===== src/rtl/dmem_responder_if.sv =====
// dmem_responder_if: MEM-stage data bus between the pipeline (master) and the
// data-memory responder (slave).
//   dmem_action_cyc / dmem_action_stb : bus cycle active / request strobe
//   dmem_write, dmem_byte_enable      : request type and byte lanes
//   dmem_address, dmem_wdata          : byte address and write data
//   dmem_resp, dmem_data_out, dmem_err: one-cycle ack, read data, range error
interface dmem_responder_if;
  logic        dmem_action_cyc;
  logic        dmem_action_stb;
  logic        dmem_write;
  logic [1:0]  dmem_byte_enable;
  logic [15:0] dmem_address;
  logic [15:0] dmem_wdata;
  logic        dmem_resp;
  logic [15:0] dmem_data_out;
  logic        dmem_err;

  modport master (
    output dmem_action_cyc, dmem_action_stb, dmem_write, dmem_byte_enable,
           dmem_address, dmem_wdata,
    input  dmem_resp, dmem_data_out, dmem_err
  );

  modport slave (
    input  dmem_action_cyc, dmem_action_stb, dmem_write, dmem_byte_enable,
           dmem_address, dmem_wdata,
    output dmem_resp, dmem_data_out, dmem_err
  );
endinterface


===== src/rtl/dmem_responder.sv =====
// dmem_responder: single-outstanding data-memory responder with programmable
// wait states and a word-organised 16-bit SRAM model.
//   clk   : clock, all state updates on the rising edge
//   rst_n : asynchronous active-low reset (array contents are not reset)
//   bus   : dmem_responder_if slave modport (request in, resp/data/err out)
//
//   state | meaning
//   ------+---------------------------------------------------------------
//   IDLE  | waiting for cyc & stb; request fields latched on accept
//   WAIT  | down-counting wait states; cyc low aborts back to IDLE
//   ACK   | dmem_resp (and dmem_err) high for this one cycle
module dmem_responder #(
  parameter int ADDR_WIDTH = 8,
  parameter int LATENCY    = 2
) (
  input  logic             clk,
  input  logic             rst_n,
  dmem_responder_if.slave  bus
);

  localparam int DEPTH = 2 ** ADDR_WIDTH;
  localparam int CNT_W = (LATENCY > 1) ? $clog2(LATENCY) : 1;
  localparam logic [CNT_W-1:0] CNT_LOAD = CNT_W'((LATENCY > 0) ? LATENCY - 1 : 0);

  typedef enum logic [1:0] {
    IDLE = 2'd0,
    WAIT = 2'd1,
    ACK  = 2'd2
  } state_t;

  state_t            state;
  logic [CNT_W-1:0]  cnt;

  logic              lat_write;
  logic [1:0]        lat_be;
  logic [15:0]       lat_addr;
  logic [15:0]       lat_wdata;

  logic              resp_q;
  logic              err_q;
  logic [15:0]       data_q;

  logic [15:0]       mem [DEPTH];

  logic              req;
  logic              enter_ack;
  logic              cm_write;
  logic [1:0]        cm_be;
  logic [15:0]       cm_addr;
  logic [15:0]       cm_wdata;
  logic              cm_oor;
  logic [ADDR_WIDTH-1:0] cm_idx;

  assign req = bus.dmem_action_cyc & bus.dmem_action_stb;

  // Request fields in force on the edge that enters ACK. With zero wait states
  // that edge is also the accept edge, so the live inputs are used instead of
  // the (not yet loaded) latches.
  always_comb begin
    enter_ack = 1'b0;
    cm_write  = lat_write;
    cm_be     = lat_be;
    cm_addr   = lat_addr;
    cm_wdata  = lat_wdata;
    case (state)
      IDLE: begin
        if (LATENCY == 0 && req) begin
          enter_ack = 1'b1;
          cm_write  = bus.dmem_write;
          cm_be     = bus.dmem_byte_enable;
          cm_addr   = bus.dmem_address;
          cm_wdata  = bus.dmem_wdata;
        end
      end
      WAIT:    enter_ack = bus.dmem_action_cyc && (cnt == '0);
      default: enter_ack = 1'b0;
    endcase
  end

  assign cm_idx = cm_addr[ADDR_WIDTH:1];
  // Any set bit above the word index puts the byte address outside the array.
  assign cm_oor = (cm_addr >> (ADDR_WIDTH + 1)) != 16'h0000;

  always_ff @(posedge clk) begin
    if (enter_ack && cm_write && !cm_oor) begin
      if (cm_be[0]) mem[cm_idx][7:0]  <= cm_wdata[7:0];
      if (cm_be[1]) mem[cm_idx][15:8] <= cm_wdata[15:8];
    end
  end

  always_ff @(posedge clk or negedge rst_n) begin
    if (!rst_n) begin
      state     <= IDLE;
      cnt       <= '0;
      lat_write <= 1'b0;
      lat_be    <= 2'b00;
      lat_addr  <= 16'h0000;
      lat_wdata <= 16'h0000;
      resp_q    <= 1'b0;
      err_q     <= 1'b0;
      data_q    <= 16'h0000;
    end else begin
      resp_q <= 1'b0;
      err_q  <= 1'b0;
      case (state)
        IDLE: begin
          if (req) begin
            lat_write <= bus.dmem_write;
            lat_be    <= bus.dmem_byte_enable;
            lat_addr  <= bus.dmem_address;
            lat_wdata <= bus.dmem_wdata;
            if (LATENCY == 0) begin
              state <= ACK;
            end else begin
              state <= WAIT;
              cnt   <= CNT_LOAD;
            end
          end
        end
        WAIT: begin
          if (!bus.dmem_action_cyc) state <= IDLE;
          else if (cnt == '0)       state <= ACK;
          else                      cnt   <= cnt - 1'b1;
        end
        ACK:     state <= IDLE;
        default: state <= IDLE;
      endcase

      if (enter_ack) begin
        resp_q <= 1'b1;
        err_q  <= cm_oor;
        if (cm_oor)         data_q <= 16'h0000;
        else if (!cm_write) data_q <= mem[cm_idx];
      end
    end
  end

  assign bus.dmem_resp     = resp_q;
  assign bus.dmem_err      = err_q;
  assign bus.dmem_data_out = data_q;

endmodule


===== src/flat_wrapper.sv =====
// flat-port wrapper written by rule: the top's interface ports become plain ports
module dmem_responder_flat 
#(
  parameter int ADDR_WIDTH = 8,
  parameter int LATENCY    = 2
)
  (clk, rst_n, bus_dmem_action_cyc, bus_dmem_action_stb, bus_dmem_write, bus_dmem_byte_enable, bus_dmem_address, bus_dmem_wdata, bus_dmem_resp, bus_dmem_data_out, bus_dmem_err);
  dmem_responder_if bus_i ();
  input  logic clk;
  input  logic rst_n;
  input wire logic [$bits(bus_i.dmem_action_cyc)-1:0] bus_dmem_action_cyc;
  input wire logic [$bits(bus_i.dmem_action_stb)-1:0] bus_dmem_action_stb;
  input wire logic [$bits(bus_i.dmem_write)-1:0] bus_dmem_write;
  input wire logic [$bits(bus_i.dmem_byte_enable)-1:0] bus_dmem_byte_enable;
  input wire logic [$bits(bus_i.dmem_address)-1:0] bus_dmem_address;
  input wire logic [$bits(bus_i.dmem_wdata)-1:0] bus_dmem_wdata;
  output wire logic [$bits(bus_i.dmem_resp)-1:0] bus_dmem_resp;
  output wire logic [$bits(bus_i.dmem_data_out)-1:0] bus_dmem_data_out;
  output wire logic [$bits(bus_i.dmem_err)-1:0] bus_dmem_err;
  assign bus_i.dmem_action_cyc = bus_dmem_action_cyc;
  assign bus_i.dmem_action_stb = bus_dmem_action_stb;
  assign bus_i.dmem_write = bus_dmem_write;
  assign bus_i.dmem_byte_enable = bus_dmem_byte_enable;
  assign bus_i.dmem_address = bus_dmem_address;
  assign bus_i.dmem_wdata = bus_dmem_wdata;
  assign bus_dmem_resp = bus_i.dmem_resp;
  assign bus_dmem_data_out = bus_i.dmem_data_out;
  assign bus_dmem_err = bus_i.dmem_err;
  dmem_responder #(.ADDR_WIDTH(ADDR_WIDTH), .LATENCY(LATENCY)) u_core (.clk(clk), .rst_n(rst_n), .bus(bus_i));
endmodule

===== config.mk =====
export PLATFORM = asap7
export DESIGN_NAME = dmem_responder_flat
export DESIGN_NICKNAME = d
export VERILOG_FILES = /design/src/rtl/dmem_responder_if.sv /design/src/rtl/dmem_responder.sv /design/src/flat_wrapper.sv
export SDC_FILE = /design/constraint.sdc
export NUM_CORES = 2
export LEC_CHECK = 0
export BUFFER_PORTS_ARGS = -buffer_cell BUFx2_ASAP7_75t_R
export CAP_MARGIN = 0
export CELL_PAD_IN_SITES_DETAIL_PLACEMENT = 0
export CELL_PAD_IN_SITES_GLOBAL_PLACEMENT = 1
export CORE_MARGIN = 1.5
export CORE_UTILIZATION = 45
export CORNER = BC
export CTS_CLUSTER_SIZE = 24
export DETAILED_ROUTE_END_ITERATION = 10
export PLACE_DENSITY_LB_ADDON = 0.1
export SLEW_MARGIN = 20
export SYNTH_ARGS = -nofsm -noshare
export SYNTH_HDL_FRONTEND = slang
export SYNTH_SLANG_ARGS = --single-unit

===== constraint.sdc =====
# times in ps, capacitances in fF
create_clock -name clk -period 435 [get_ports clk]
set_input_delay 65.25 -clock clk [delete_from_list [all_inputs] [get_ports clk]]
set_output_delay 65.25 -clock clk [all_outputs]
set_load 1 [all_outputs]

### Yosys cells after proc, flatten, opt, wreduce, memory -nomap -nowiden

Memories as Yosys holds them, arrays and structs flattened.
Cells that the tools add are included.

| operators by class | value |
|---|---|
| reduce and logical (&&, ||, !) cells | 11 |
| bitwise logic cells | 2 |
| multiplexer cells | 19 |
| add/sub/neg operators | 1 |
| eq/ne operators | 5 |

Operator list:

| kind | count |
|---|---|
| 2-to-1 mux 16 bit | 2 |
| nonzero test 16 bit | 1 |
| 2-to-1 mux 1 bit | 12 |
| 2-to-1 mux 2 bit | 3 |
| AND reduction 2 bit | 3 |
| inequality test 2 bit (second input constant) | 2 |
| case mux 2 bit (2 select lines) | 1 |
| logical AND 1 bit | 3 |
| inequality test 3 bit (second input constant) | 1 |
| AND reduction 3 bit | 1 |
| equality test 2 x 1 -> 1 bit (second input constant) | 1 |
| logical NOT 2 bit | 1 |
| inequality test 2 x 1 -> 1 bit (second input constant) | 1 |
| case mux 1 bit (2 select lines) | 1 |
| nonzero test 2 bit | 1 |
| bitwise AND 1 bit | 1 |
| logical NOT 1 bit | 1 |
| NOT 1 bit | 1 |
| subtractor 1 bit (second input constant) | 1 |

| storage, ports and cells | value |
|---|---|
| register bits | 56 |
| memories | 1 |
| memory bits (writable) | 4096 |

Memory list:

| name | words | bits a word | read ports | clocked after Yosys merged registers in | wr ports | line | text |
|---|---|---|---|---|---|---|---|
| u_core.mem | 256 | 16 | 1 | 0 | 1 | dmem_responder.sv:43 | `logic [15:0] mem [DEPTH];` |

### Logic depth before layout (Yosys ltp)

| depth | value |
|---|---|
| word-level depth | 7 |
| gate-level depth with buffers | 11 |

### Least setup slack after synthesis

No wires, ideal clock.

| timing | value |
|---|---|
| kind | input-to-reg |
| start | input bus_dmem_action_cyc |
| end | memory u_core.mem[228][0] |
| buffers on the path | 3 |
| data arrival time | 251.4 ps |
| cell stages on the path | 10 |
| required time | 423.1 ps |
| slack | 171.7 ps |
| cells stage by stage | NAND2x1 > OR2x2 > OR4x1 > NOR2x2 > BUFx6f > AND2x4 > BUFx4f > BUFx2 > AND3x1 > AOI21x1 |

| between the ends | value |
|---|---|
| cells in the longest elaborated chain, start to end | 6 |

Ends and longest elaborated chain:

| item | line | text |
|---|---|---|
| from (decl) | flat_wrapper.sv:11 | `input wire logic [$bits(bus_i.dmem_action_cyc)-1:0] bus_dmem_action_cyc;` |
| logical AND 1 bit | dmem_responder.sv:75 | `WAIT: enter_ack = bus.dmem_action_cyc && (cnt == '0);` |
| 2-to-1 mux 1 bit | dmem_responder.sv:65 | `case (state)` |
| logical AND 1 bit (2 in a row) | dmem_responder.sv:85 | `if (enter_ack && cm_write && !cm_oor) begin` |
| 2-to-1 mux 1 bit | dmem_responder.sv:85 |  |
| 2-to-1 mux 1 bit (implied by the code) | dmem_responder.sv:86 | `if (cm_be[0]) mem[cm_idx][7:0] <= cm_wdata[7:0];` |
| to (decl) | dmem_responder.sv:43 |  |

Every way passes these cells.

### Worst setup path after layout

| timing | value |
|---|---|
| start | register u_core.lat_addr[1] (netlist: u_core.cm_addr[1]) |
| end | register u_core.data_q[7] (netlist: u_core.bus.dmem_data_out[7]) |

| between the ends | value |
|---|---|
| cells in the longest elaborated chain, start to end | 3 |

Ends and longest elaborated chain:

| item | line | text |
|---|---|---|
| from (decl) | dmem_responder.sv:36 | `logic [15:0] lat_addr;` |
| from (signal assigned) | dmem_responder.sv:110 | `lat_addr <= bus.dmem_address;` |
| memory (256 x 16 bit) | n/a |  |
| 2-to-1 mux 16 bit | dmem_responder.sv:133 | `else if (!cm_write) data_q <= mem[cm_idx];` |
| 2-to-1 mux 16 bit | dmem_responder.sv:132 | `if (cm_oor) data_q <= 16'h0000;` |
| to (signal assigned) | dmem_responder.sv:133 |  |
| to (decl) | dmem_responder.sv:41 | `logic [15:0] data_q;` |

Every way passes these cells. The select of a mux whose other input is x is not followed.
A chain may end at the register's enable or synchronous reset.

==> impl_metrics.py <==
metrics = {
    "pwr": {
        "clock_power_share_pct": 35.9,
        "switching_power_uw": 11900,
        "power_frac_seq_pct": 38.1,
        "swShare_pct": 31.3,
        "leakage_uw": 2.13,
        "power_density_nw_per_um2": 12700,
        "comb_power_share_pct": 26.0,
        "peakVddDrop_v": 0.00680,
        "internal-power_uw": 26200,
    },
    "routing": {
        "drt_pass1_iterations": 5,
        "drtIter0Drc": 4857,
        "num_vias": 204000,
        "wl_per_cell_um": 3.51,
        "drcViolationCount": 0,
        "ant_nets": 0,
        "routed_via_density": 8.99,
        "wl_um": 79800,
    },
    "synth": {
        "synth_cell_types": 31,
        "netlist_instances": 22300,
        "ys.flop_type": "DFFHQNx1",
        "yosysWarnings": 1,
        "ys_seq_area_share_pct": 41.7,
        "avgSynthCellArea_um2": 0.131,
        "ys_ff_latch": 4151,
        "synthArstFlopShare_pct": 1.32,
        "syn_area_um2": 2910,
    },
    "clocking": {
        "clk_latency_ps": 116,
        "cts_hold_buffers": 237,
        "root_buffer": "BUFx16f",
        "cts_tree": "done",
        "clock-sinks": 4151,
        "cts.repair.resized": 0,
        "clkTransAtPathRegs_ps": 14,
        "h-tree-depth": 4,
        "cts_buffer_depth": 4,
        "cts_setup_buffers": 0,
        "cts_buffers": 224,
    },
    "die": {
        "chipHeight_um": 83.5,
        "die_w_um": 83.5,
        "dieArea_um2": 6970,
        "core_area_um2": 6450,
        "rows": 297,
        "initial_utilization_pct": 45.2,
        "io-pin-count": 57,
    },
    "final_layout": {
        "layout.nets": 21500,
        "diodes": 0,
        "drive_gt1_share_pct": 19.8,
        "areaGrowthSynthToFinish_pct": 3.55,
        "post-route-util_pct": 46.8,
        "fillers": 31900,
    },
    "critical_path": {
        "critPathKind": "reg2reg",
        "cp-end-kind": "flip-flop",
        "crit_path_start_kind": "flip-flop",
        "cp_slowest_stage_delay_ps": 69,
        "crit_required_ps": 540,
        "critPathArrivalTime_ps": 541,
        "cp_max_fo": 51,
        "crit_slowest_cell": "DFFASRHQNx1",
        "path_cells": "INVx6, BUFx3, OA211x2, OA33x2, AO21x1, AO31x2, AND5x1, OR3x1",
    },
    "timing": {
        "relSlewSlack_pct": 23.0,
        "hold_viol": 0,
        "tightest_slew_ps": 246,
        "hold_slack_ps": 35.2,
        "setup_slack_ps": -1.64,
        "finalClockSkew_ps": 14.9,
        "fin_crit_sh_pct": 100,
        "rsz0062_at_grt": "false",
        "drv_slew": 0,
        "fmax_ghz": 2.29,
        "fin_crit_ps": 437,
        "setup_viol": 2,
    },
    "global_route": {
        "grtUsageTotal_pct": 13.1,
        "grt_max_degree": 95,
        "grt_overflow": 0,
        "grt_pass1_vias": 172000,
        "grt_pass1_wl_um": 114000,
    },
    "place": {
        "globalplace.congestion": 0.584,
        "hpwl_um": 53500,
        "numPortBuffers": 55,
    },
    "worst_hold_path": {
        "worstHoldPathType": "reg2reg",
    },
    "flow_run": {
        "cap_viol_max_count": 0,
    },
    "run_status": {
        "status": "complete, but fails checks",
        "violations": "setup timing",
    },
}
## per-stage QoR
| stage | instance area (um^2) | std cells | total power, uW | TNS (ps) | worst slack (ps) |
|---|---|---|---|---|---|
| final | 3020 | 22700 | 38200 | -2.62 | -1.64 |
| after global routing | 3020 | 22700 | 39000 | 0 | 7.41 |
| after CTS | 3020 | 22700 | 38200 | 0 | 45.7 |
| after detailed placement | 2880 | 22100 | 24900 | 0 | 52.7 |
| after global placement | 2880 | 22100 | 24900 | 0 | 46.6 |
| after floorplan | 2920 | 22400 | 22900 | 0 | 172 |
## kinds of logic after synthesis
logic type	Yosys count	share of synthesized area (%)
buf+inv	4181	8.80
flops	4151	41.7
other cells	1	0.00150
compound gates	6933	28.2
simple gates	7046	21.3
## flip-flops by register name, indices dropped and copies added, names as in the netlist
name / count
u_core.cm_addr: 15
u_core.bus.dmem_err: 1
u_core.cm_wdata: 16
u_core.state: 2
u_core.bus.dmem_resp: 1
u_core.cm_be: 2
u_core.cnt: 1
u_core.mem: 4096
u_core.bus.dmem_data_out: 16
u_core.cm_write: 1
## cell usage in the layout, fill, tap and decap left out, drive strengths merged, types with 159 or more instances in the layout
master	instances
AND3	4120
AOI21	4096
OA211	1896
DFFHQN	4096
NAND2	2417
OA33	384
BUF	1522
OR2	159
AO21	296
INV	1983
## layout make-up
cell class | instances | area (um^2) | area share, %
Inverter | 1923 | 84.4 | 2.80
Clock inverter | 62 | 5.66 | 0.187
Tie cell | 55 | 2.41 | 0.0797
Multi-Input combinational cell | 14000 | 1450 | 47.9
Sequential cell | 4151 | 1220 | 40.3
Tap cell | 1042 | 30.4 | 1.01
Timing Repair Buffer | 1169 | 114 | 3.77
Clock buffer | 353 | 119 | 3.95
## power groups by stage
| stage | clock, uW | combinational, uW | sequential [uW] |
|---|---|---|---|
| 4_1_cts | 13800 | 9860 | 14600 |
| 3_3_place_gp | 0 | 9790 | 15100 |
| 5_1_grt | 14200 | 10200 | 14600 |
| 3_5_place_dp | 0 | 9770 | 15100 |
| 2_1_floorplan | 0 | 7960 | 15000 |
| 6_report | 13700 | 9910 | 14600 |
## cells in the mapped netlist, types with 92 or more instances
library cell | instances | share of area (%)
BUFx3 | 302 | 0.91
INVx1 | 1921 | 2.9
OA33x2 | 384 | 1.9
OR2x2 | 159 | 0.48
AND3x1 | 4120 | 12
AOI21x1 | 4096 | 16
NAND2x1 | 2415 | 7.2
OAI21x1 | 152 | 0.61
AND2x2 | 94 | 0.28
OA211x2 | 1896 | 7.6
BUFx2 | 1906 | 4.8
AO21x1 | 296 | 0.89
DFFHQNx1 | 4096 | 41
AO31x2 | 92 | 0.74
OR4x1 | 121 | 0.42
## worst paths after layout
kind                                                     from                                      end  slack, ps  cells after the start
worst min register to register   u_core.mem[215][3]$_DFFE_PP_             u_core.mem[215][3]$_DFFE_PP_         35                      1
min in group asynchronous                               rst_n            u_core.cm_addr[6]$_DFFE_PN0P_         37                      7
worst max register to register  u_core.cm_addr[1]$_DFFE_PN0P_  u_core.bus.dmem_data_out[7]$_DFFE_PN0P_         -2                      8
worst min-delay path             u_core.mem[215][3]$_DFFE_PP_             u_core.mem[215][3]$_DFFE_PP_         35                      1
worst max-delay path            u_core.cm_addr[1]$_DFFE_PN0P_  u_core.bus.dmem_data_out[7]$_DFFE_PN0P_         -2                      8
max in group asynchronous                               rst_n           u_core.cm_wdata[8]$_DFFE_PN0P_        356                      7
## metal layers
layer / GRT usage [%] / vias up / share of wire, % / routed length, um
M1: - / 75900 / - / -
M2: 33.5 / 118000 / 42 / 33400
M3: 26.2 / 10000 / 48 / 38300
M4: 3.06 / 629 / 8.9 / 7140
M5: 1.17 / 7 / 1.3 / 1000
M6: 0 / 0 / 0.0025 / 2
M7: 0 / - / 0 / 0
## worst max-delay path, delay by kind of cell (launching register included)
family | cells | cell delay [ps]
AO/OA/AOI/OAI | 4 | 145
buffers and inverters | 2 | 76
flip-flops | 1 | 69
AND/OR/NAND/NOR | 2 | 42
No activity file was read; power rests on OpenSTA's default activity.
